**config.mk**
```make
export PLATFORM = asap7
export DESIGN_NAME = ifetch_hit_stage_flat
export DESIGN_NICKNAME = d
export VERILOG_FILES = /design/src/rtl/ifetch_hit_stage_if.sv /design/src/rtl/ifetch_hit_stage.sv /design/src/flat_wrapper.sv
export SDC_FILE = /design/constraint.sdc
export NUM_CORES = 1
export LEC_CHECK = 0
export BUFFER_PORTS_ARGS = -buffer_cell BUFx2_ASAP7_75t_R
export CORE_MARGIN = 2
export CORE_UTILIZATION = 30
export CORNER = BC
export CTS_BUF_LIST = BUFx4_ASAP7_75t_R
export DETAILED_ROUTE_END_ITERATION = 10
export GPL_ROUTABILITY_DRIVEN = 0
export PLACE_DENSITY_LB_ADDON = 0.1
export SLEW_MARGIN = 20
export SYNTH_ARGS = -nofsm -noshare
export SYNTH_HDL_FRONTEND = slang
export SYNTH_SLANG_ARGS = --single-unit
```
**constraint.sdc**
```tcl
# times in ps, capacitances in fF
create_clock -name clk -period 670 [get_ports clk]
set_input_delay 100.5 -clock clk [delete_from_list [all_inputs] [get_ports clk]]
set_output_delay 100.5 -clock clk [all_outputs]
set_load 10 [all_outputs]
```
**src/rtl/ifetch_hit_stage_if.sv**
```systemverilog
// Signal bundle between the ifetch tag stage, L2 fill/rollback sources, the L1I
// data array and decode, as seen by the ifetch hit stage.
interface ifetch_hit_stage_if #(
    parameter int WAYS      = 4,
    parameter int SETS      = 64,
    parameter int TAG_WIDTH = 20,
    parameter int THREADS   = 4
);
    localparam int WAY_W  = $clog2(WAYS);
    localparam int SET_W  = $clog2(SETS);
    localparam int THR_W  = $clog2(THREADS);
    localparam int ADDR_W = $clog2(SETS * WAYS * 16);
    localparam int LINE_W = TAG_WIDTH + SET_W;

    logic                      ift_instruction_requested;
    logic [31:0]               ift_pc_paddr;
    logic [31:0]               ift_pc_vaddr;
    logic [THR_W-1:0]          ift_thread_idx;
    logic                      ift_tlb_hit;
    logic                      ift_tlb_present;
    logic                      ift_tlb_executable;
    logic [WAYS*TAG_WIDTH-1:0] ift_tag;
    logic [WAYS-1:0]           ift_valid;
    logic [WAYS-1:0]           l2i_itag_update_en;
    logic [SET_W-1:0]          l2i_itag_update_set;
    logic [TAG_WIDTH-1:0]      l2i_itag_update_tag;
    logic                      wb_rollback_en;
    logic [THR_W-1:0]          wb_rollback_thread_idx;
    logic                      ifd_data_read_en;
    logic [ADDR_W-1:0]         ifd_data_read_addr;
    logic [31:0]               l1i_read_data;
    logic                      ifd_instruction_valid;
    logic [31:0]               ifd_instruction;
    logic [31:0]               ifd_pc;
    logic [THR_W-1:0]          ifd_thread_idx;
    logic                      ifd_tlb_miss;
    logic                      ifd_page_fault;
    logic                      ifd_executable_fault;
    logic                      ifd_cache_miss;
    logic                      ifd_near_miss;
    logic [THR_W-1:0]          ifd_cache_miss_thread_idx;
    logic                      ifd_miss_request;
    logic [LINE_W-1:0]         ifd_miss_paddr;
    logic                      ifd_update_lru_en;
    logic [WAY_W-1:0]          ifd_update_lru_way;

    modport master (
        output ift_instruction_requested, ift_pc_paddr, ift_pc_vaddr, ift_thread_idx,
               ift_tlb_hit, ift_tlb_present, ift_tlb_executable, ift_tag, ift_valid,
               l2i_itag_update_en, l2i_itag_update_set, l2i_itag_update_tag,
               wb_rollback_en, wb_rollback_thread_idx, l1i_read_data,
        input  ifd_data_read_en, ifd_data_read_addr, ifd_instruction_valid,
               ifd_instruction, ifd_pc, ifd_thread_idx, ifd_tlb_miss, ifd_page_fault,
               ifd_executable_fault, ifd_cache_miss, ifd_near_miss,
               ifd_cache_miss_thread_idx, ifd_miss_request, ifd_miss_paddr,
               ifd_update_lru_en, ifd_update_lru_way
    );

    modport slave (
        input  ift_instruction_requested, ift_pc_paddr, ift_pc_vaddr, ift_thread_idx,
               ift_tlb_hit, ift_tlb_present, ift_tlb_executable, ift_tag, ift_valid,
               l2i_itag_update_en, l2i_itag_update_set, l2i_itag_update_tag,
               wb_rollback_en, wb_rollback_thread_idx, l1i_read_data,
        output ifd_data_read_en, ifd_data_read_addr, ifd_instruction_valid,
               ifd_instruction, ifd_pc, ifd_thread_idx, ifd_tlb_miss, ifd_page_fault,
               ifd_executable_fault, ifd_cache_miss, ifd_near_miss,
               ifd_cache_miss_thread_idx, ifd_miss_request, ifd_miss_paddr,
               ifd_update_lru_en, ifd_update_lru_way
    );
endinterface

```
**src/rtl/ifetch_hit_stage.sv**
```systemverilog
// Instruction-fetch hit stage: way match, fault resolution, L1I data read and
// pending-miss tracking so concurrent misses to one line issue a single L2 request.
module ifetch_hit_stage #(
    parameter int WAYS      = 4,
    parameter int SETS      = 64,
    parameter int TAG_WIDTH = 20,
    parameter int THREADS   = 4
) (
    input  logic          clk,
    input  logic          reset,
    ifetch_hit_stage_if.slave bus
);
    localparam int WAY_W   = $clog2(WAYS);
    localparam int SET_W   = $clog2(SETS);
    localparam int THR_W   = $clog2(THREADS);
    localparam int LINE_W  = TAG_WIDTH + SET_W;
    localparam int TAG_LSB = 32 - TAG_WIDTH;

    logic [TAG_WIDTH-1:0] w_req_tag_p0;
    logic [SET_W-1:0]     w_set_p0;
    logic [3:0]           w_word_p0;
    logic [LINE_W-1:0]    w_line_p0;
    logic [LINE_W-1:0]    w_fill_line_p0;
    logic [WAYS-1:0]      w_way_hit_p0;
    logic [WAY_W-1:0]     w_hit_way_p0;
    logic                 w_hit_p0;
    logic                 w_fill_p0;
    logic                 w_near_p0;
    logic                 w_pend_hit_p0;
    logic                 w_live_p0;
    logic                 w_fault_p0;
    logic                 w_do_hit_p0;
    logic                 w_do_miss_p0;
    logic                 w_alloc_p0;
    logic                 w_unused_p0;

    logic                 r_vld_p1;
    logic                 r_hit_p1;
    logic [WAY_W-1:0]     r_lru_way_p1;
    logic [31:0]          r_pc_p1;
    logic [THR_W-1:0]     r_thread_p1;
    logic                 r_tlb_miss_p1;
    logic                 r_page_fault_p1;
    logic                 r_exec_fault_p1;
    logic                 r_miss_p1;
    logic                 r_near_p1;
    logic [THR_W-1:0]     r_miss_thread_p1;
    logic                 r_miss_req_p1;
    logic [LINE_W-1:0]    r_miss_line_p1;

    logic [THREADS-1:0]   r_pend_vld;
    logic [LINE_W-1:0]    r_pend_line [THREADS];

    // ---- S0: decode address, match ways, resolve fault / hit / near miss / merge
    assign w_req_tag_p0   = bus.ift_pc_paddr[31:TAG_LSB];
    assign w_set_p0       = bus.ift_pc_paddr[6 +: SET_W];
    assign w_word_p0      = bus.ift_pc_paddr[5:2];
    assign w_line_p0      = {w_req_tag_p0, w_set_p0};
    assign w_fill_line_p0 = {bus.l2i_itag_update_tag, bus.l2i_itag_update_set};
    assign w_unused_p0    = ^bus.ift_pc_paddr[1:0];

    always_comb begin
        w_way_hit_p0 = '0;
        w_hit_way_p0 = '0;
        for (int w = 0; w < WAYS; w++) begin
            w_way_hit_p0[w] = bus.ift_valid[w] &&
                              (bus.ift_tag[w*TAG_WIDTH +: TAG_WIDTH] == w_req_tag_p0);
            if (w_way_hit_p0[w])
                w_hit_way_p0 = w[WAY_W-1:0];
        end
    end

    always_comb begin
        w_pend_hit_p0 = 1'b0;
        for (int e = 0; e < THREADS; e++)
            if (r_pend_vld[e] && (r_pend_line[e] == w_line_p0))
                w_pend_hit_p0 = 1'b1;
    end

    assign w_hit_p0     = |w_way_hit_p0;
    assign w_fill_p0    = |bus.l2i_itag_update_en;
    assign w_near_p0    = !w_hit_p0 && w_fill_p0 && (w_fill_line_p0 == w_line_p0);
    assign w_fault_p0   = !bus.ift_tlb_hit || !bus.ift_tlb_present || !bus.ift_tlb_executable;
    // A rollback of the fetching thread kills everything it would produce in S1.
    assign w_live_p0    = bus.ift_instruction_requested &&
                          !(bus.wb_rollback_en && (bus.wb_rollback_thread_idx == bus.ift_thread_idx));
    assign w_do_hit_p0  = w_live_p0 && !w_fault_p0 && w_hit_p0;
    assign w_do_miss_p0 = w_live_p0 && !w_fault_p0 && !w_hit_p0 && !w_near_p0;
    assign w_alloc_p0   = w_do_miss_p0 && !w_pend_hit_p0;

    assign bus.ifd_data_read_en   = bus.ift_instruction_requested && !w_fault_p0 && w_hit_p0;
    assign bus.ifd_data_read_addr = {w_hit_way_p0, w_set_p0, w_word_p0};

    assert property (@(posedge clk) disable iff (!reset)
        bus.ift_instruction_requested |-> $onehot0(w_way_hit_p0));

    // ---- S0 -> S1 register boundary
    always_ff @(posedge clk or negedge reset) begin
        if (!reset) begin
            r_vld_p1         <= 1'b0;
            r_hit_p1         <= 1'b0;
            r_lru_way_p1     <= '0;
            r_pc_p1          <= '0;
            r_thread_p1      <= '0;
            r_tlb_miss_p1    <= 1'b0;
            r_page_fault_p1  <= 1'b0;
            r_exec_fault_p1  <= 1'b0;
            r_miss_p1        <= 1'b0;
            r_near_p1        <= 1'b0;
            r_miss_thread_p1 <= '0;
            r_miss_req_p1    <= 1'b0;
            r_miss_line_p1   <= '0;
        end else begin
            r_vld_p1         <= w_live_p0 && (w_fault_p0 || w_hit_p0);
            r_hit_p1         <= w_do_hit_p0;
            r_lru_way_p1     <= w_do_hit_p0 ? w_hit_way_p0 : '0;
            r_pc_p1          <= w_live_p0 ? bus.ift_pc_vaddr : '0;
            r_thread_p1      <= w_live_p0 ? bus.ift_thread_idx : '0;
            r_tlb_miss_p1    <= w_live_p0 && !bus.ift_tlb_hit;
            r_page_fault_p1  <= w_live_p0 && bus.ift_tlb_hit && !bus.ift_tlb_present;
            r_exec_fault_p1  <= w_live_p0 && bus.ift_tlb_hit && bus.ift_tlb_present &&
                                !bus.ift_tlb_executable;
            r_miss_p1        <= w_do_miss_p0;
            r_near_p1        <= w_live_p0 && !w_fault_p0 && w_near_p0;
            r_miss_thread_p1 <= w_do_miss_p0 ? bus.ift_thread_idx : '0;
            r_miss_req_p1    <= w_alloc_p0;
            r_miss_line_p1   <= w_alloc_p0 ? w_line_p0 : '0;
        end
    end

    // Pending-miss valids: fills retire matching lines, new requests claim the thread's slot.
    always_ff @(posedge clk or negedge reset) begin
        if (!reset) begin
            r_pend_vld <= '0;
        end else begin
            for (int e = 0; e < THREADS; e++)
                if (w_fill_p0 && (r_pend_line[e] == w_fill_line_p0))
                    r_pend_vld[e] <= 1'b0;
            if (w_alloc_p0)
                r_pend_vld[bus.ift_thread_idx] <= 1'b1;
        end
    end

    always_ff @(posedge clk) begin
        if (w_alloc_p0)
            r_pend_line[bus.ift_thread_idx] <= w_line_p0;
    end

    // ---- S1: registered results to decode; read data arrives from the array this cycle
    assign bus.ifd_instruction_valid     = r_vld_p1;
    assign bus.ifd_instruction           = r_hit_p1 ? bus.l1i_read_data : '0;
    assign bus.ifd_pc                    = r_pc_p1;
    assign bus.ifd_thread_idx            = r_thread_p1;
    assign bus.ifd_tlb_miss              = r_tlb_miss_p1;
    assign bus.ifd_page_fault            = r_page_fault_p1;
    assign bus.ifd_executable_fault      = r_exec_fault_p1;
    assign bus.ifd_cache_miss            = r_miss_p1;
    assign bus.ifd_near_miss             = r_near_p1;
    assign bus.ifd_cache_miss_thread_idx = r_miss_thread_p1;
    assign bus.ifd_miss_request          = r_miss_req_p1;
    assign bus.ifd_miss_paddr            = r_miss_line_p1;
    assign bus.ifd_update_lru_en         = r_hit_p1;
    assign bus.ifd_update_lru_way        = r_lru_way_p1;
endmodule

```
**src/flat_wrapper.sv**
```systemverilog
// flat-port wrapper written by rule: the top's interface ports become plain ports
module ifetch_hit_stage_flat 
#(
    parameter int WAYS      = 4,
    parameter int SETS      = 64,
    parameter int TAG_WIDTH = 20,
    parameter int THREADS   = 4
)
  (clk, reset, bus_ift_instruction_requested, bus_ift_pc_paddr, bus_ift_pc_vaddr, bus_ift_thread_idx, bus_ift_tlb_hit, bus_ift_tlb_present, bus_ift_tlb_executable, bus_ift_tag, bus_ift_valid, bus_l2i_itag_update_en, bus_l2i_itag_update_set, bus_l2i_itag_update_tag, bus_wb_rollback_en, bus_wb_rollback_thread_idx, bus_l1i_read_data, bus_ifd_data_read_en, bus_ifd_data_read_addr, bus_ifd_instruction_valid, bus_ifd_instruction, bus_ifd_pc, bus_ifd_thread_idx, bus_ifd_tlb_miss, bus_ifd_page_fault, bus_ifd_executable_fault, bus_ifd_cache_miss, bus_ifd_near_miss, bus_ifd_cache_miss_thread_idx, bus_ifd_miss_request, bus_ifd_miss_paddr, bus_ifd_update_lru_en, bus_ifd_update_lru_way);
  ifetch_hit_stage_if #(.WAYS(WAYS), .SETS(SETS), .TAG_WIDTH(TAG_WIDTH), .THREADS(THREADS)) bus_i ();
  input  logic clk;
  input  logic reset;
  input wire logic [$bits(bus_i.ift_instruction_requested)-1:0] bus_ift_instruction_requested;
  input wire logic [$bits(bus_i.ift_pc_paddr)-1:0] bus_ift_pc_paddr;
  input wire logic [$bits(bus_i.ift_pc_vaddr)-1:0] bus_ift_pc_vaddr;
  input wire logic [$bits(bus_i.ift_thread_idx)-1:0] bus_ift_thread_idx;
  input wire logic [$bits(bus_i.ift_tlb_hit)-1:0] bus_ift_tlb_hit;
  input wire logic [$bits(bus_i.ift_tlb_present)-1:0] bus_ift_tlb_present;
  input wire logic [$bits(bus_i.ift_tlb_executable)-1:0] bus_ift_tlb_executable;
  input wire logic [$bits(bus_i.ift_tag)-1:0] bus_ift_tag;
  input wire logic [$bits(bus_i.ift_valid)-1:0] bus_ift_valid;
  input wire logic [$bits(bus_i.l2i_itag_update_en)-1:0] bus_l2i_itag_update_en;
  input wire logic [$bits(bus_i.l2i_itag_update_set)-1:0] bus_l2i_itag_update_set;
  input wire logic [$bits(bus_i.l2i_itag_update_tag)-1:0] bus_l2i_itag_update_tag;
  input wire logic [$bits(bus_i.wb_rollback_en)-1:0] bus_wb_rollback_en;
  input wire logic [$bits(bus_i.wb_rollback_thread_idx)-1:0] bus_wb_rollback_thread_idx;
  input wire logic [$bits(bus_i.l1i_read_data)-1:0] bus_l1i_read_data;
  output wire logic [$bits(bus_i.ifd_data_read_en)-1:0] bus_ifd_data_read_en;
  output wire logic [$bits(bus_i.ifd_data_read_addr)-1:0] bus_ifd_data_read_addr;
  output wire logic [$bits(bus_i.ifd_instruction_valid)-1:0] bus_ifd_instruction_valid;
  output wire logic [$bits(bus_i.ifd_instruction)-1:0] bus_ifd_instruction;
  output wire logic [$bits(bus_i.ifd_pc)-1:0] bus_ifd_pc;
  output wire logic [$bits(bus_i.ifd_thread_idx)-1:0] bus_ifd_thread_idx;
  output wire logic [$bits(bus_i.ifd_tlb_miss)-1:0] bus_ifd_tlb_miss;
  output wire logic [$bits(bus_i.ifd_page_fault)-1:0] bus_ifd_page_fault;
  output wire logic [$bits(bus_i.ifd_executable_fault)-1:0] bus_ifd_executable_fault;
  output wire logic [$bits(bus_i.ifd_cache_miss)-1:0] bus_ifd_cache_miss;
  output wire logic [$bits(bus_i.ifd_near_miss)-1:0] bus_ifd_near_miss;
  output wire logic [$bits(bus_i.ifd_cache_miss_thread_idx)-1:0] bus_ifd_cache_miss_thread_idx;
  output wire logic [$bits(bus_i.ifd_miss_request)-1:0] bus_ifd_miss_request;
  output wire logic [$bits(bus_i.ifd_miss_paddr)-1:0] bus_ifd_miss_paddr;
  output wire logic [$bits(bus_i.ifd_update_lru_en)-1:0] bus_ifd_update_lru_en;
  output wire logic [$bits(bus_i.ifd_update_lru_way)-1:0] bus_ifd_update_lru_way;
  assign bus_i.ift_instruction_requested = bus_ift_instruction_requested;
  assign bus_i.ift_pc_paddr = bus_ift_pc_paddr;
  assign bus_i.ift_pc_vaddr = bus_ift_pc_vaddr;
  assign bus_i.ift_thread_idx = bus_ift_thread_idx;
  assign bus_i.ift_tlb_hit = bus_ift_tlb_hit;
  assign bus_i.ift_tlb_present = bus_ift_tlb_present;
  assign bus_i.ift_tlb_executable = bus_ift_tlb_executable;
  assign bus_i.ift_tag = bus_ift_tag;
  assign bus_i.ift_valid = bus_ift_valid;
  assign bus_i.l2i_itag_update_en = bus_l2i_itag_update_en;
  assign bus_i.l2i_itag_update_set = bus_l2i_itag_update_set;
  assign bus_i.l2i_itag_update_tag = bus_l2i_itag_update_tag;
  assign bus_i.wb_rollback_en = bus_wb_rollback_en;
  assign bus_i.wb_rollback_thread_idx = bus_wb_rollback_thread_idx;
  assign bus_i.l1i_read_data = bus_l1i_read_data;
  assign bus_ifd_data_read_en = bus_i.ifd_data_read_en;
  assign bus_ifd_data_read_addr = bus_i.ifd_data_read_addr;
  assign bus_ifd_instruction_valid = bus_i.ifd_instruction_valid;
  assign bus_ifd_instruction = bus_i.ifd_instruction;
  assign bus_ifd_pc = bus_i.ifd_pc;
  assign bus_ifd_thread_idx = bus_i.ifd_thread_idx;
  assign bus_ifd_tlb_miss = bus_i.ifd_tlb_miss;
  assign bus_ifd_page_fault = bus_i.ifd_page_fault;
  assign bus_ifd_executable_fault = bus_i.ifd_executable_fault;
  assign bus_ifd_cache_miss = bus_i.ifd_cache_miss;
  assign bus_ifd_near_miss = bus_i.ifd_near_miss;
  assign bus_ifd_cache_miss_thread_idx = bus_i.ifd_cache_miss_thread_idx;
  assign bus_ifd_miss_request = bus_i.ifd_miss_request;
  assign bus_ifd_miss_paddr = bus_i.ifd_miss_paddr;
  assign bus_ifd_update_lru_en = bus_i.ifd_update_lru_en;
  assign bus_ifd_update_lru_way = bus_i.ifd_update_lru_way;
  ifetch_hit_stage #(.WAYS(WAYS), .SETS(SETS), .TAG_WIDTH(TAG_WIDTH), .THREADS(THREADS)) u_core (.clk(clk), .reset(reset), .bus(bus_i));
endmodule
```
**asap7_excerpts/config.mk**
```make
# Excerpt of asap7/config.mk
# A value set with ?= is a default, which the design's own settings replace.
export DONT_USE_CELLS          = *x1p*_ASAP7* *xp*_ASAP7*
export DONT_USE_CELLS          += SDF* ICG*
export PLACE_DENSITY ?= 0.60
export MIN_ROUTING_LAYER       ?= M2
export MIN_CLK_ROUTING_LAYER   ?= M4
export MAX_ROUTING_LAYER       ?= M7
```
**asap7_excerpts/tech.lef**
```lef
# Excerpt of asap7/lef/asap7_tech_1x_201209.lef
LAYER M1
  TYPE ROUTING ;
  DIRECTION VERTICAL ;
  PITCH 0.036 ;
  WIDTH 0.018 ;
END M1
LAYER M2
  TYPE ROUTING ;
  DIRECTION HORIZONTAL ;
  WIDTH 0.018 ;
  PITCH 0.045 0.036 ;
END M2
LAYER M3
  TYPE ROUTING ;
  DIRECTION VERTICAL ;
  PITCH 0.036 ;
  WIDTH 0.018 ;
END M3
LAYER M4
  TYPE ROUTING ;
  DIRECTION HORIZONTAL ;
  PITCH 0.048 ;
  WIDTH 0.024 ;
END M4
LAYER M5
  TYPE ROUTING ;
  DIRECTION VERTICAL ;
  PITCH 0.048 ;
  WIDTH 0.024 ;
END M5
LAYER M6
  TYPE ROUTING ;
  DIRECTION HORIZONTAL ;
  PITCH 0.064 ;
  WIDTH 0.032 ;
END M6
LAYER M7
  TYPE ROUTING ;
  DIRECTION VERTICAL ;
  PITCH 0.064 ;
  WIDTH 0.032 ;
  TYPE ROUTING ;
  DIRECTION VERTICAL ;
END M7
# Excerpt of asap7/lef/asap7sc7p5t_28_R_1x_220121a.lef
SITE asap7sc7p5t
  CLASS CORE ;
  SIZE 0.054 BY 0.270 ;
END asap7sc7p5t
```
**asap7_excerpts/setRC.tcl**
```tcl
# Excerpt of asap7/setRC.tcl
# kohm/um and fF/um, for estimates until the routed wires are extracted.
set_layer_rc -layer M2 -resistance 4.62311E-02 -capacitance 1.84542E-01
set_layer_rc -layer M3 -resistance 3.63251E-02 -capacitance 1.53955E-01
set_layer_rc -layer M4 -resistance 2.03083E-02 -capacitance 1.89434E-01
set_layer_rc -layer M5 -resistance 1.93005E-02 -capacitance 1.71593E-01
set_layer_rc -layer M6 -resistance 1.18619E-02 -capacitance 1.76146E-01
set_layer_rc -layer M7 -resistance 1.25311E-02 -capacitance 1.47030E-01
set_wire_rc -signal -resistance 3.23151E-02 -capacitance 1.73323E-01
set_wire_rc -clock -resistance 5.13971E-02 -capacitance 1.44549E-01
```
**asap7_excerpts/cells.lib**
```liberty
/* Parts of the Liberty data used for synthesis and timing (excerpt, values as in the source). It
   holds, for a selection of cell families, the type with the most total area after synthesis (run
   1). Some cells of the worst setup path after synthesis (run 1) are included. Some of that path's
   arcs have their delay table, in full. Where several tables fit an arc's edges, the slowest sets
   its delay; tables that set no delay on this path are left out. Units and nominal conditions, the
   same in each file, are given once. Everything else is left out. */
/* asap7/lib/NLDM/asap7sc7p5t_INVBUF_RVT_FF_nldm_220122.lib.gz */
library (asap7sc7p5t_INVBUF_RVT_FF_nldm_211120) {
  delay_model : table_lookup;
  capacitive_load_unit (1,ff);
  leakage_power_unit : "1pW";
  time_unit : "1ps";
  voltage_unit : "1V";
  nom_temperature : 0;
  nom_voltage : 0.77;
  operating_conditions (PVT_0P77V_0C) {
    process : 1;
    temperature : 0;
    voltage : 0.77;
  }
  lu_table_template (delay_template_7x7_x1) {
    variable_1 : input_net_transition;
    variable_2 : total_output_net_capacitance;
  }
  cell (BUFx3_ASAP7_75t_R) {
    area : 0.08748;
    pin (Y) {
      direction : output;
      function : "A";
      timing () {
        related_pin : "A";
        timing_sense : positive_unate;
        timing_type : combinational;
        cell_fall (delay_template_7x7_x1) {
          index_1 ("5, 10, 20, 40, 80, 160, 320");
          index_2 ("1.44, 2.88, 5.76, 11.52, 23.04, 46.08, 92.16");
          values ( \
            "12.1753, 13.7857, 16.5021, 21.2998, 30.376, 48.2728, 83.9723", \
            "13.7892, 15.4008, 18.1104, 22.91, 31.9999, 49.9048, 85.5989", \
            "16.8735, 18.4813, 21.196, 26.0084, 35.091, 52.977, 88.6855", \
            "21.4569, 23.1935, 26.0286, 30.9357, 40.0614, 57.9568, 93.6266", \
            "27.9178, 29.7985, 32.795, 37.8172, 47.0131, 64.9496, 100.498", \
            "36.7644, 38.8452, 42.1467, 47.4446, 56.6964, 74.5096, 110.114", \
            "49.6091, 51.953, 55.6697, 61.3955, 71.0156, 88.8578, 124.479" \
          );
        }
      }
    }
    pin (A) {
      direction : input;
      capacitance : 0.693513;
    }
  }
}
/* asap7/lib/NLDM/asap7sc7p5t_OA_RVT_FF_nldm_211120.lib.gz */
library (asap7sc7p5t_OA_RVT_FF_nldm_211120) {
  lu_table_template (delay_template_7x7_x1) {
    variable_1 : input_net_transition;
    variable_2 : total_output_net_capacitance;
  }
  cell (OA21x2_ASAP7_75t_R) {
    area : 0.10206;
    pin (Y) {
      direction : output;
      function : "(A1 * B) + (A2 * B)";
      timing () {
        related_pin : "B";
        timing_sense : positive_unate;
        timing_type : combinational;
        when : "(A1 * A2)";
        cell_fall (delay_template_7x7_x1) {
          index_1 ("5, 10, 20, 40, 80, 160, 320");
          index_2 ("1.44, 2.88, 5.76, 11.52, 23.04, 46.08, 92.16");
          values ( \
            "12.4677, 14.5516, 18.2006, 25.0519, 38.4863, 65.2578, 118.72", \
            "14.1352, 16.1933, 19.8461, 26.6951, 40.1495, 66.942, 120.383", \
            "17.1927, 19.2881, 22.9558, 29.818, 43.2566, 70.0209, 123.483", \
            "21.7549, 23.9414, 27.7033, 34.6294, 48.0322, 74.7743, 128.237", \
            "28.1035, 30.4625, 34.3515, 41.3422, 54.7656, 81.5446, 135.04", \
            "36.816, 39.4501, 43.5654, 50.6303, 64.0401, 90.7739, 144.264", \
            "49.3379, 52.345, 56.8778, 64.3144, 77.808, 104.664, 157.966" \
          );
        }
      }
    }
    pin (A1) {
      direction : input;
      capacitance : 0.618357;
    }
    pin (A2) {
      direction : input;
      capacitance : 0.64849;
    }
    pin (B) {
      direction : input;
      capacitance : 0.636321;
    }
  }
}
/* asap7/lib/NLDM/asap7sc7p5t_SIMPLE_RVT_FF_nldm_211120.lib.gz */
library (asap7sc7p5t_SIMPLE_RVT_FF_nldm_250407) {
  lu_table_template (delay_template_7x7) {
    variable_1 : input_net_transition;
    variable_2 : total_output_net_capacitance;
  }
  cell (AND4x1_ASAP7_75t_R) {
    area : 0.10206;
    cell_leakage_power : 60.849;
    leakage_power () {
      value : 60.849;
    }
    pin (Y) {
      direction : output;
      function : "(A * B * C * D)";
    }
    pin (A) {
      direction : input;
      capacitance : 0.65759;
    }
    pin (B) {
      direction : input;
      capacitance : 0.613859;
    }
    pin (C) {
      direction : input;
      capacitance : 0.612111;
    }
    pin (D) {
      direction : input;
      capacitance : 0.630056;
    }
  }
  cell (NAND2x1_ASAP7_75t_R) {
    area : 0.08748;
    pin (Y) {
      direction : output;
      function : "(!A) + (!B)";
      timing () {
        related_pin : "B";
        timing_sense : negative_unate;
        timing_type : combinational;
        cell_rise (delay_template_7x7) {
          index_1 ("5, 10, 20, 40, 80, 160, 320");
          index_2 ("0.72, 1.44, 2.88, 5.76, 11.52, 23.04, 46.08");
          values ( \
            "6.22961, 8.31209, 12.2772, 19.9626, 35.14, 65.3641, 125.764", \
            "7.80387, 9.91639, 13.8902, 21.6295, 36.8554, 67.1283, 127.512", \
            "10.0462, 12.84, 17.2648, 25.0184, 40.2995, 70.6058, 131.058", \
            "13.3297, 16.99, 22.7989, 31.8865, 47.2529, 77.6117, 138.115", \
            "18.2496, 23.0692, 30.6842, 42.7136, 61.0688, 91.7357, 152.261", \
            "25.8527, 32.0535, 42.1948, 58.0262, 82.2779, 119.461, 180.477", \
            "38.1517, 46.3585, 59.5284, 80.5217, 112.785, 161.697, 236.168" \
          );
        }
      }
    }
    pin (A) {
      direction : input;
      capacitance : 1.07898;
    }
    pin (B) {
      direction : input;
      capacitance : 1.08055;
    }
  }
  cell (XOR2x2_ASAP7_75t_R) {
    area : 0.16038;
    cell_leakage_power : 157.72;
    leakage_power () {
      value : 157.72;
    }
    pin (Y) {
      direction : output;
      function : "(A * !B) + (!A * B)";
    }
    pin (A) {
      direction : input;
      capacitance : 0.995826;
    }
    pin (B) {
      direction : input;
      capacitance : 1.08174;
    }
  }
}
/* asap7/lib/NLDM/asap7sc7p5t_SEQ_RVT_FF_nldm_220123.lib */
library (asap7sc7p5t_SEQ_RVT_FF_nldm_220123) {
  cell (DFFHQNx1_ASAP7_75t_R) {
    area : 0.2916;
    leakage_power () {
      value : 150.698;
    }
    pin (QN) {
      direction : output;
      function : "IQN";
    }
    pin (CLK) {
      direction : input;
      capacitance : 0.52201;
    }
    pin (D) {
      direction : input;
      capacitance : 0.62135;
    }
    ff (IQN,IQNN) {
      clocked_on : "CLK";
      next_state : "!D";
    }
  }
}
```
## Word level (Yosys, flattened, before mapping)

Memory sizes are Yosys's and may differ from the RTL's.
Cells that the tools add are included.

| cells by class | value |
|---|---|
| order comparisons | 2 |
| eq/ne operators | 14 |
| multiplexer cells | 22 |
| bitwise operators | 1 |
| reductions and logical operators | 44 |

Operators by type and width:

| operator | count |
|---|---|
| $eq 26x26->1 | 9 |
| $eq 20x20->1 | 4 |
| $mux 32 | 2 |
| $logic_and 1x1->1 | 31 |
| $mux 26 | 1 |
| $mux 1 | 12 |
| $mux 2 | 5 |
| $logic_not 1->1 | 8 |
| $reduce_or 4->1 | 2 |
| $mux 4 | 1 |
| $or 4x4->4 | 1 |
| $logic_or 1x1->1 | 3 |
| $lt 2x3->1 const B | 1 |
| $demux 1 s2 | 1 |
| $eq 2x2->1 | 1 |
| $ge 2x1->1 const B | 1 |

| storage, ports and cells | value |
|---|---|
| register bits | 76 |
| RAM bits | 104 |
| input bits | 221 |
| output and inout bits | 117 |
| logic and storage cells | 98 |
| memories | 1 |

Memories:

| memory | depth | width | read ports | clocked after Yosys merged registers in | write ports | RTL line | RTL |
|---|---|---|---|---|---|---|---|
| u_core.r_pend_line | 4 | 26 | 4 | 0 | 1 | ifetch_hit_stage.sv:52 | `logic [LINE_W-1:0] r_pend_line [THREADS];` |

## Longest topological paths before layout

Gate-level depths: netlist (run 1).

| logic depth | value |
|---|---|
| word-level depth | 11 |
| depth in mapped cells | 11 |
| gate-level depth less buffers | 7 |

## Worst setup path after synthesis (run 1)

Ideal clock, no wire load.

| timing | value |
|---|---|
| path type | in2out |
| start point | input port bus_ift_pc_paddr[19] |
| end point | output port bus_ifd_data_read_en |
| data arrival time | 332.1 ps |
| path slack | 237.4 ps |
| stages | 10 |
| cell sequence | BUFx3 -> BUFx3 -> AO22x1 -> OR4x1 -> OR5x1 -> OA21x2 -> BUFx3 -> BUFx2 -> NAND2x1 -> AND3x1 |

| on the way | value |
|---|---|
| longest elaborated chain between the ends | 4 |
| elaborated cells on any way between the ends | 10 |

Ends and longest elaborated chain:

| item | RTL line | RTL |
|---|---|---|
| from (decl) | flat_wrapper.sv:14 | `input wire logic [$bits(bus_i.ift_pc_paddr)-1:0] bus_ift_pc_paddr;` |
| $eq 20x20->1 | ifetch_hit_stage.sv:67 | `(bus.ift_tag[w*TAG_WIDTH +: TAG_WIDTH] == w_req_tag_p0);` |
| $logic_and 1x1->1 | ifetch_hit_stage.sv:66 | `w_way_hit_p0[w] = bus.ift_valid[w] &&` |
| $reduce_or 4->1 (*) | ifetch_hit_stage.sv:80 | `assign w_hit_p0 = \|w_way_hit_p0;` |
| $logic_and 1x1->1 (*) | ifetch_hit_stage.sv:91 | `assign bus.ifd_data_read_en = bus.ift_instruction_requested && !w_fault_p0 && w_hit_p0;` |
| to (decl) | flat_wrapper.sv:28 | `output wire logic [$bits(bus_i.ifd_data_read_en)-1:0] bus_ifd_data_read_en;` |

Every way passes the cells marked *; elsewhere a longest branch is shown, timed or not.

## Worst setup path in the final report (run 1)

| timing | value |
|---|---|
| start point | input port bus_ift_pc_paddr[27] |
| end point | output port bus_ifd_data_read_en |

The elaborated chain is that of the path after synthesis.

## Cells and area after synthesis (run 1), for the excerpt's cell types

Instances and area:

| library cell | count | area (um^2) |
|---|---|---|
| DFFHQNx1 | 104 | 30.326 |
| XOR2x2 | 129 | 20.689 |
| AND4x1 | 147 | 15.003 |
| BUFx3 | 18 | 1.575 |
| OA21x2 | 4 | 0.408 |
| NAND2x1 | 4 | 0.350 |
| other types (34) | 806 | 102.629 |
| all cells | 1,212 | 170.980 |

## Slew, load and delay along the worst setup path after synthesis (run 1)

Ideal clock, no wire load.

| launch | value |
|---|---|
| path type | in2out |
| input arrival | 100.5 ps |

Arc by arc:

| library cell | pins | edges | slew at the input (ps) | load capacitance (fF) | arc delay (ps) |
|---|---|---|---|---|---|
| BUFx3 | A->Y | fall->fall | 0.0 | 5.49 | 14.6 |
| BUFx3 | A->Y | fall->fall | 12.3 | 8.03 | 20.7 |
| AO22x1 | B2->Y | fall->fall | 16.4 | 0.61 | 20.1 |
| OR4x1 | B->Y | fall->fall | 8.1 | 0.52 | 23.5 |
| OR5x1 | B->Y | fall->fall | 8.9 | 1.72 | 32.5 |
| OA21x2 | B->Y | fall->fall | 16.7 | 0.69 | 15.1 |
| BUFx3 | A->Y | fall->fall | 6.3 | 8.68 | 19.3 |
| BUFx2 | A->Y | fall->fall | 17.4 | 6.48 | 24.2 |
| NAND2x1 | B->Y | fall->rise | 19.1 | 2.48 | 15.8 |
| AND3x1 | C->Y | rise->rise | 23.1 | 10.00 | 45.6 |

| at the end point | value |
|---|---|
| data arrival time | 332.1 ps |
| required time | 569.5 ps |
| path slack | 237.4 ps |

==> results of run 1 <==
power by group:
part	internal (W)	total, W	switching, W
logic	0.000223	0.000389	0.000166
clock network	0.0000800	0.000256	0.000176
registers	0.000426	0.000501	0.0000754
final cells by class:
type / instances / area share (%)
multi-input combinational: 769 / 48.1
sequential: 180 / 29.7
timing repair buffer: 336 / 12.4
inverter: 151 / 3.32
tap: 174 / 2.55
tie: 76 / 1.67
clock inverter: 15 / 1.40
clock buffer: 17 / 0.871
through the flow:
step                      hold slack (ps)  util (%)
after floorplan                      36.0         -
final                                38.7      35.6
after detailed placement             38.8      34.8
after global routing                 34.2      35.6
after CTS                            37.5      35.6
after global placement               37.9      34.8
state kept, by name, summed over array words and instances, names as in the netlist:
register and cells:
u_core.bus.ifd_cache_miss 1, u_core.bus.ifd_miss_request 1, u_core.bus.ifd_miss_paddr 26, u_core.bus.ifd_tlb_miss 1, u_core.bus.ifd_update_lru_way 2, u_core.bus.ifd_thread_idx 2
u_core.bus.ifd_instruction_valid 1, u_core.r_pend_line 104, u_core.bus.ifd_cache_miss_thread_idx 2, u_core.bus.ifd_update_lru_en 1, u_core.r_pend_vld 4, u_core.bus.ifd_near_miss 1
u_core.bus.ifd_executable_fault 1, u_core.bus.ifd_page_fault 1, u_core.bus.ifd_pc 32
routing by layer:
layer | share of wire (%) | wire length (um) | vias up | track usage, %
M1 | - | - | 4682 | -
M2 | 40 | 2710 | 7756 | 23.6
M3 | 41 | 2820 | 1130 | 18.0
M4 | 14 | 979 | 206 | 5.92
M5 | 4.4 | 298 | 4 | 2.87
M6 | 0.029 | 2 | 0 | 0.0317
M7 | 0 | 0 | - | 0
placed cells by master (no fill, tap or decap), types with 2 or more instances in the layout:
cell	instances
TIEHIx1	76
NAND3x2	4
OA222x2	3
AOI21x1	75
AO221x1	9
AND3x1	8
XOR2x2	129
DFFHQNx1	104
OR5x1	9
NAND2x1	4
AOI22x1	6
AO21x2	2
AO22x1	27
AO21x1	32
NOR2x1	16
AND5x1	13
OR4x1	31
INVx3	2
AND4x1	147
INVx4	4
CKINVDCx6p67	3
OR4x2	3
XNOR2x2	89
OA21x2	4
BUFx2	327
XNOR2x1	6
CKINVDCx5p33	2
OR3x1	2
AO222x2	4
OA22x2	2
INVx1	151
DFFASRHQNx1	76
OAI22x1	23
BUFx4	17
BUFx3	8
OAI21x1	5
AND5x2	5
AND2x2	107
kinds of logic (layout without fill, tap and decap cells):
kind of cell | count (synthesis) | count (layout)
AOI/OAI and AO/OA | 193 | 193
xor gates and xnor gates | 224 | 224
buffers and inverters | 262 | 519
DFF | 180 | 180
other | 1 | 76
and+or+nand+nor | 352 | 352
worst register-to-register path: stages (launching register included):
cell	delay (ps)
DFFHQNx1	54
AO222x2	38
OR5x1	33
OR4x1	27
OR4x2	38
AND5x2	56
NAND3x2	82
BUFx3	35
AOI21x1	9
worst max-delay path by stage:
stage                           end  slack (ps)
6_report       bus_ifd_data_read_en         149
5_1_grt        bus_ifd_data_read_en         139
4_1_cts        bus_ifd_data_read_en         154
3_5_place_dp   bus_ifd_data_read_en         155
3_3_place_gp   bus_ifd_data_read_en         156
2_1_floorplan  bus_ifd_data_read_en         237
==> metrics, run 1 <==
outcome completed; worst-path cell with the longest stage delay INVx1; grt total ovfl 0; Main synth FF type DFFHQNx1; core area 559 um2; Ys Warns 1; post-synthesis compound-gate area fraction 13.8%; Max Cap Viol 0; Pleak 121 nW; Critical R2R Launch u_core.r_pend_line[3][16]$_DFFE_PP_; critical path depth 9; starting density of the core 30.6%; crit-path max cell delay 46 ps; non-filler cells, final 1718; postcts setup bufs 0; hold_sp u_core.r_pend_vld[2]$_DFF_PN0_; RR Endpoint u_core.r_pend_line[1][18]$_DFFE_PP_; worst hold-check path type flip-flop to flip-flop; H-tree depth 4; Die Ht 27.9 um; Final #Nets 1752; Tot GR Track Use 10.2%; Synth top area share 17.7%; Async SR Flop Fraction 42.2%; largest net degree at the start of global routing 66; r2r setup slk 295 ps; synth cell count leaders INVx1, AND4x1, XOR2x2; Mapped Area 171 um2; Slew Viols, Final 0; Worst Path Required 570 ps; Worst Setup SP bus_ift_pc_paddr[27]; layout cell share with drive strength beyond 1 46.8%; Row Count 87; multi-input logic area 95.8 um2; root buffer selected by CTS BUFx4; Num CTS Buffers 17; cts hold-fix bufs 0; simple-gate share of the synthesized area 21.1%; drt drc 0; first-pass GRT wire length 9010 um; XOR/XNOR Fraction of Synth Area 21.1%; post-synthesis register bit count 180; DRC marker count from the first detailed-route iteration 324; Post-DRT Antenna Nets 0; maximum vdd drop 1380 uV; clk slew on worst S/H paths 22 ps; min cycle time layout 521 ps; DIE WIDTH 27.9 um; cell mode on critical path BUFx2; Setup CP Type input pin to primary output; CP Capture Type primary output; most frequent cell after synthesis INVx1; RSZ-0062 raised after global routing no; Worst Tran Pin Value 229 ps; die area 777 um2; post-synthesis cell type count 40; diodes inserted 0; post-CTS sizing 0; Final Skew 7.16 ps; Synth area leader DFFHQNx1; WP buf/inv 3; Syn Inst Count 1212; I/O Buffers 327; area share of fa/ha/maj cells after synthesis 0%; final period utilization 77.8%; Rel. slew slack 28.5%; Mapped Avg Cell Area 0.141 um2; DR vias 13778; Post-Place Worst Slack 155 ps; final hold vios 0; Finished Cell Area 199 um2; half-perimeter wire length after placement 5070 um; Layout area overhead 16.5%; Storage cell area 59.1 um2; Final setup viols 0; dpl cell area 195 um2; clk sink count 180; total power 0.00115 W; CP arrival 421 ps; R2R depth 8; largest cells by area after synthesis DFFHQNx1, DFFASRHQNx1, XOR2x2; Max FO, Critical Path 29; Largest delay share family, worst path simple AND/OR/NAND/NOR gates; Min-Delay Endpoint u_core.r_pend_vld[2]$_DFF_PN0_; largest family of logic cells by synthesized area simple AND/OR/NAND/NOR gates; # fillers 2775; Max Root-Sink Buffers 2; vias in the first global route 11659; Startpoint Class input pin; First-pass DRT Iterations 4; WL/cell 3.96 um; CP cell instances BUFx2 -> INVx1 -> AO22x1 -> OR4x1 -> OR5x1 -> OA21x2 -> NAND2x1 -> AND3x1 -> BUFx2; Routed WL 6810 um; Cells after DPL 1686; final setup margin 149 ps; clock network latency to the later pin of the worst-skew pair 67 ps; maximum clock rate 1920 MHz; CTS tree done; Hold Path Depth 1; io pins 338; post-DR vias/cell 8.02; setup tns final 0 ps; sequential area share after synthesis 34.6%; Pwr Density 5760 nW/um2
(Power assumes the default switching activity.)
==> run 2, diff against run 1 <==
clock period = 440 ps   (was 670 ps; I/O delays follow)
==> run 2 against run 1 <==
Against the previous run:
- cell count rose by 2.3%
- non-clock buffer count rose by 39
- register-to-register slack got worse by 170 ps
- critical path type unchanged
- flip-flop and latch count did not move
- worst setup slack got worse by 92 ps
- largest power group unchanged
- sequential share of layout area fell by 0.47 points
- hold slack got worse by 27 ps
- total power rose by 52%
- largest cell class unchanged
- critical path depth did not move
- sequential power rose by 52%
- wire length rose by 2.5%
==> metrics, run 2 (synthesized netlist as in run 1, its figures left out) <==
sw frac 36.2%; Final #Nets 1791; most common cell after layout, fill and taps aside BUFx2; Final Skew 5.58 ps; non-filler cells, final 1757; layout cell share with drive strength beyond 1 48.1%; H-tree depth 4; post-CTS sizing 0; vias in the first global route 12115; Die Ht 27.9 um; core area 559 um2; Num CTS Buffers 17; first-pass GRT wire length 9290 um; clock power share 21.7%; Row Count 87; worst-path cell with the longest stage delay OR5x1; Startpoint Class input pin; hold_ws 11.5 ps; clk slew on worst S/H paths 24 ps; grt total ovfl 0; cts hold-fix bufs 0; post-DR vias/cell 7.92; postcts setup bufs 0; largest net degree at the start of global routing 71; Max FO, Critical Path 8; maximum clock rate 2610 MHz; half-perimeter wire length after placement 5330 um; setup tns final 0 ps; Slew Viols, Final 0; R2R depth 8; DR vias 13907; max reg flops 104; cell mode on critical path BUFx2; NetSw 0.000630 W; Biggest register u_core.r_pend_line; commonest cells after routing, fill and taps aside BUFx2, INVx1, AND4x1; Layout area overhead 18.3%; Setup CP Type input pin to primary output; min cycle time layout 383 ps; diodes inserted 0; starting density of the core 30.6%; Internal 0.00111 W; maximum vdd drop 2110 uV; worst hold-check path type input pin to flip-flop; final period utilization 87.1%; RSZ-0062 raised after global routing no; DIE WIDTH 27.9 um; drt drc 0; clk sink count 180; First-pass DRT Iterations 4; Max Root-Sink Buffers 2; Hold Path Depth 2; Final setup viols 0; Pleak 125 nW; root buffer selected by CTS BUFx4; Routed WL 6980 um; clock network latency to the later pin of the worst-skew pair 65 ps; CP cell instances BUFx2 -> INVx1 -> AO22x1 -> OR4x1 -> OR5x1 -> OA21x2 -> NAND2x1 -> AND3x1 -> BUFx2; I/O Buffers 327; Post-DRT Antenna Nets 0; CP Capture Type primary output; Comb pwr share 34.6%; # fillers 2814; sequential power share 43.7%; Tot GR Track Use 10.5%; Cells after DPL 1725; Worst Path Required 374 ps; crit-path max cell delay 39 ps; final hold vios 0; final core utilization 36.2%; outcome completed; WL/cell 3.97 um; CTS tree done; Max Cap Viol 0; io pins 338; CP arrival 317 ps; DRC marker count from the first detailed-route iteration 254; Rel. slew slack 23.6%; die area 777 um2; Worst Tran Pin Value 245 ps; Pwr Density 8610 nW/um2
run 2: changes by cell type in the layout (fill, tap and decap cells not counted):
cell | before | now
INVx4 | 4 | 3
BUFx6f | 1 | 13
BUFx3 | 8 | 35
INVx3 | 2 | 3
INVx6 | 1 | 4
CKINVDCx8 | 1 | 0
CKINVDCx6p67 | 3 | 0
INVx5 | 1 | 2
run 2: critical path: cells and delay by family:
kind	cells	cell delay [ps]
buffers and inverters	3	87
AOI/OAI and AO/OA	2	51
and+or+nand+nor	4	101
run 2: final cells by class:
type                            instances  area (um2)  area share [%]
Tie cell                               76        3.32            1.64
Clock inverter                         15        1.85           0.915
Inverter                              151        6.60            3.26
Tap cell                              174        5.07            2.51
Clock buffer                           17        1.74           0.858
Multi-Input combinational cell        769        95.8            47.4
Sequential cell                       180        59.1            29.2
Timing Repair Buffer                  375        28.8            14.2
run 2: metal layers:
layer	global-route usage [%]	vias to the layer above	part of all wire [%]	routed length (um)
M4	5.07	201	13	886
M6	0.0317	0	0.029	2
M7	0	-	0	0
M3	19.7	1020	44	3050
M2	23.8	7923	39	2740
M5	2.95	4	4.2	292
M1	-	4759	-	-
run 2: final timing paths:
| path | start | end | slack [ps] |
|---|---|---|---|
| worst max-delay path | bus_ift_pc_paddr[26] | bus_ifd_data_read_en | 57 |
| worst min-delay path | bus_ift_pc_vaddr[8] | u_core.bus.ifd_pc[8]$_DFF_PN0_ | 11 |
| worst max register to register | u_core.r_pend_line[3][16]$_DFFE_PP_ | u_core.r_pend_line[2][12]$_DFFE_PP_ | 124 |
| worst min register to register | u_core.r_pend_vld[3]$_DFF_PN0_ | u_core.r_pend_vld[3]$_DFF_PN0_ | 39 |
| max in group asynchronous | reset | u_core.bus.ifd_miss_paddr[24]$_DFF_PN0_ | 309 |
| min in group asynchronous | reset | u_core.bus.ifd_pc[12]$_DFF_PN0_ | 31 |
run 2: power by group through the flow:
stage          Combinational, W  Sequential (W)  Clock [W]
6_report               0.000602        0.000762   0.000378
3_3_place_gp           0.000597        0.000783          0
4_1_cts                0.000600        0.000762   0.000383
2_1_floorplan          0.000482        0.000756          0
5_1_grt                0.000621        0.000768   0.000402
3_5_place_dp           0.000598        0.000782          0
run 2: through the flow:
stage | power, W | cell area (um2) | worst slack (ps)
after global placement | 0.00138 | 199 | 60.4
after CTS | 0.00175 | 202 | 61.4
final | 0.00174 | 202 | 56.6
after detailed placement | 0.00138 | 199 | 61.0
after global routing | 0.00179 | 202 | 52.5
after floorplan | 0.00124 | 174 | 76.4
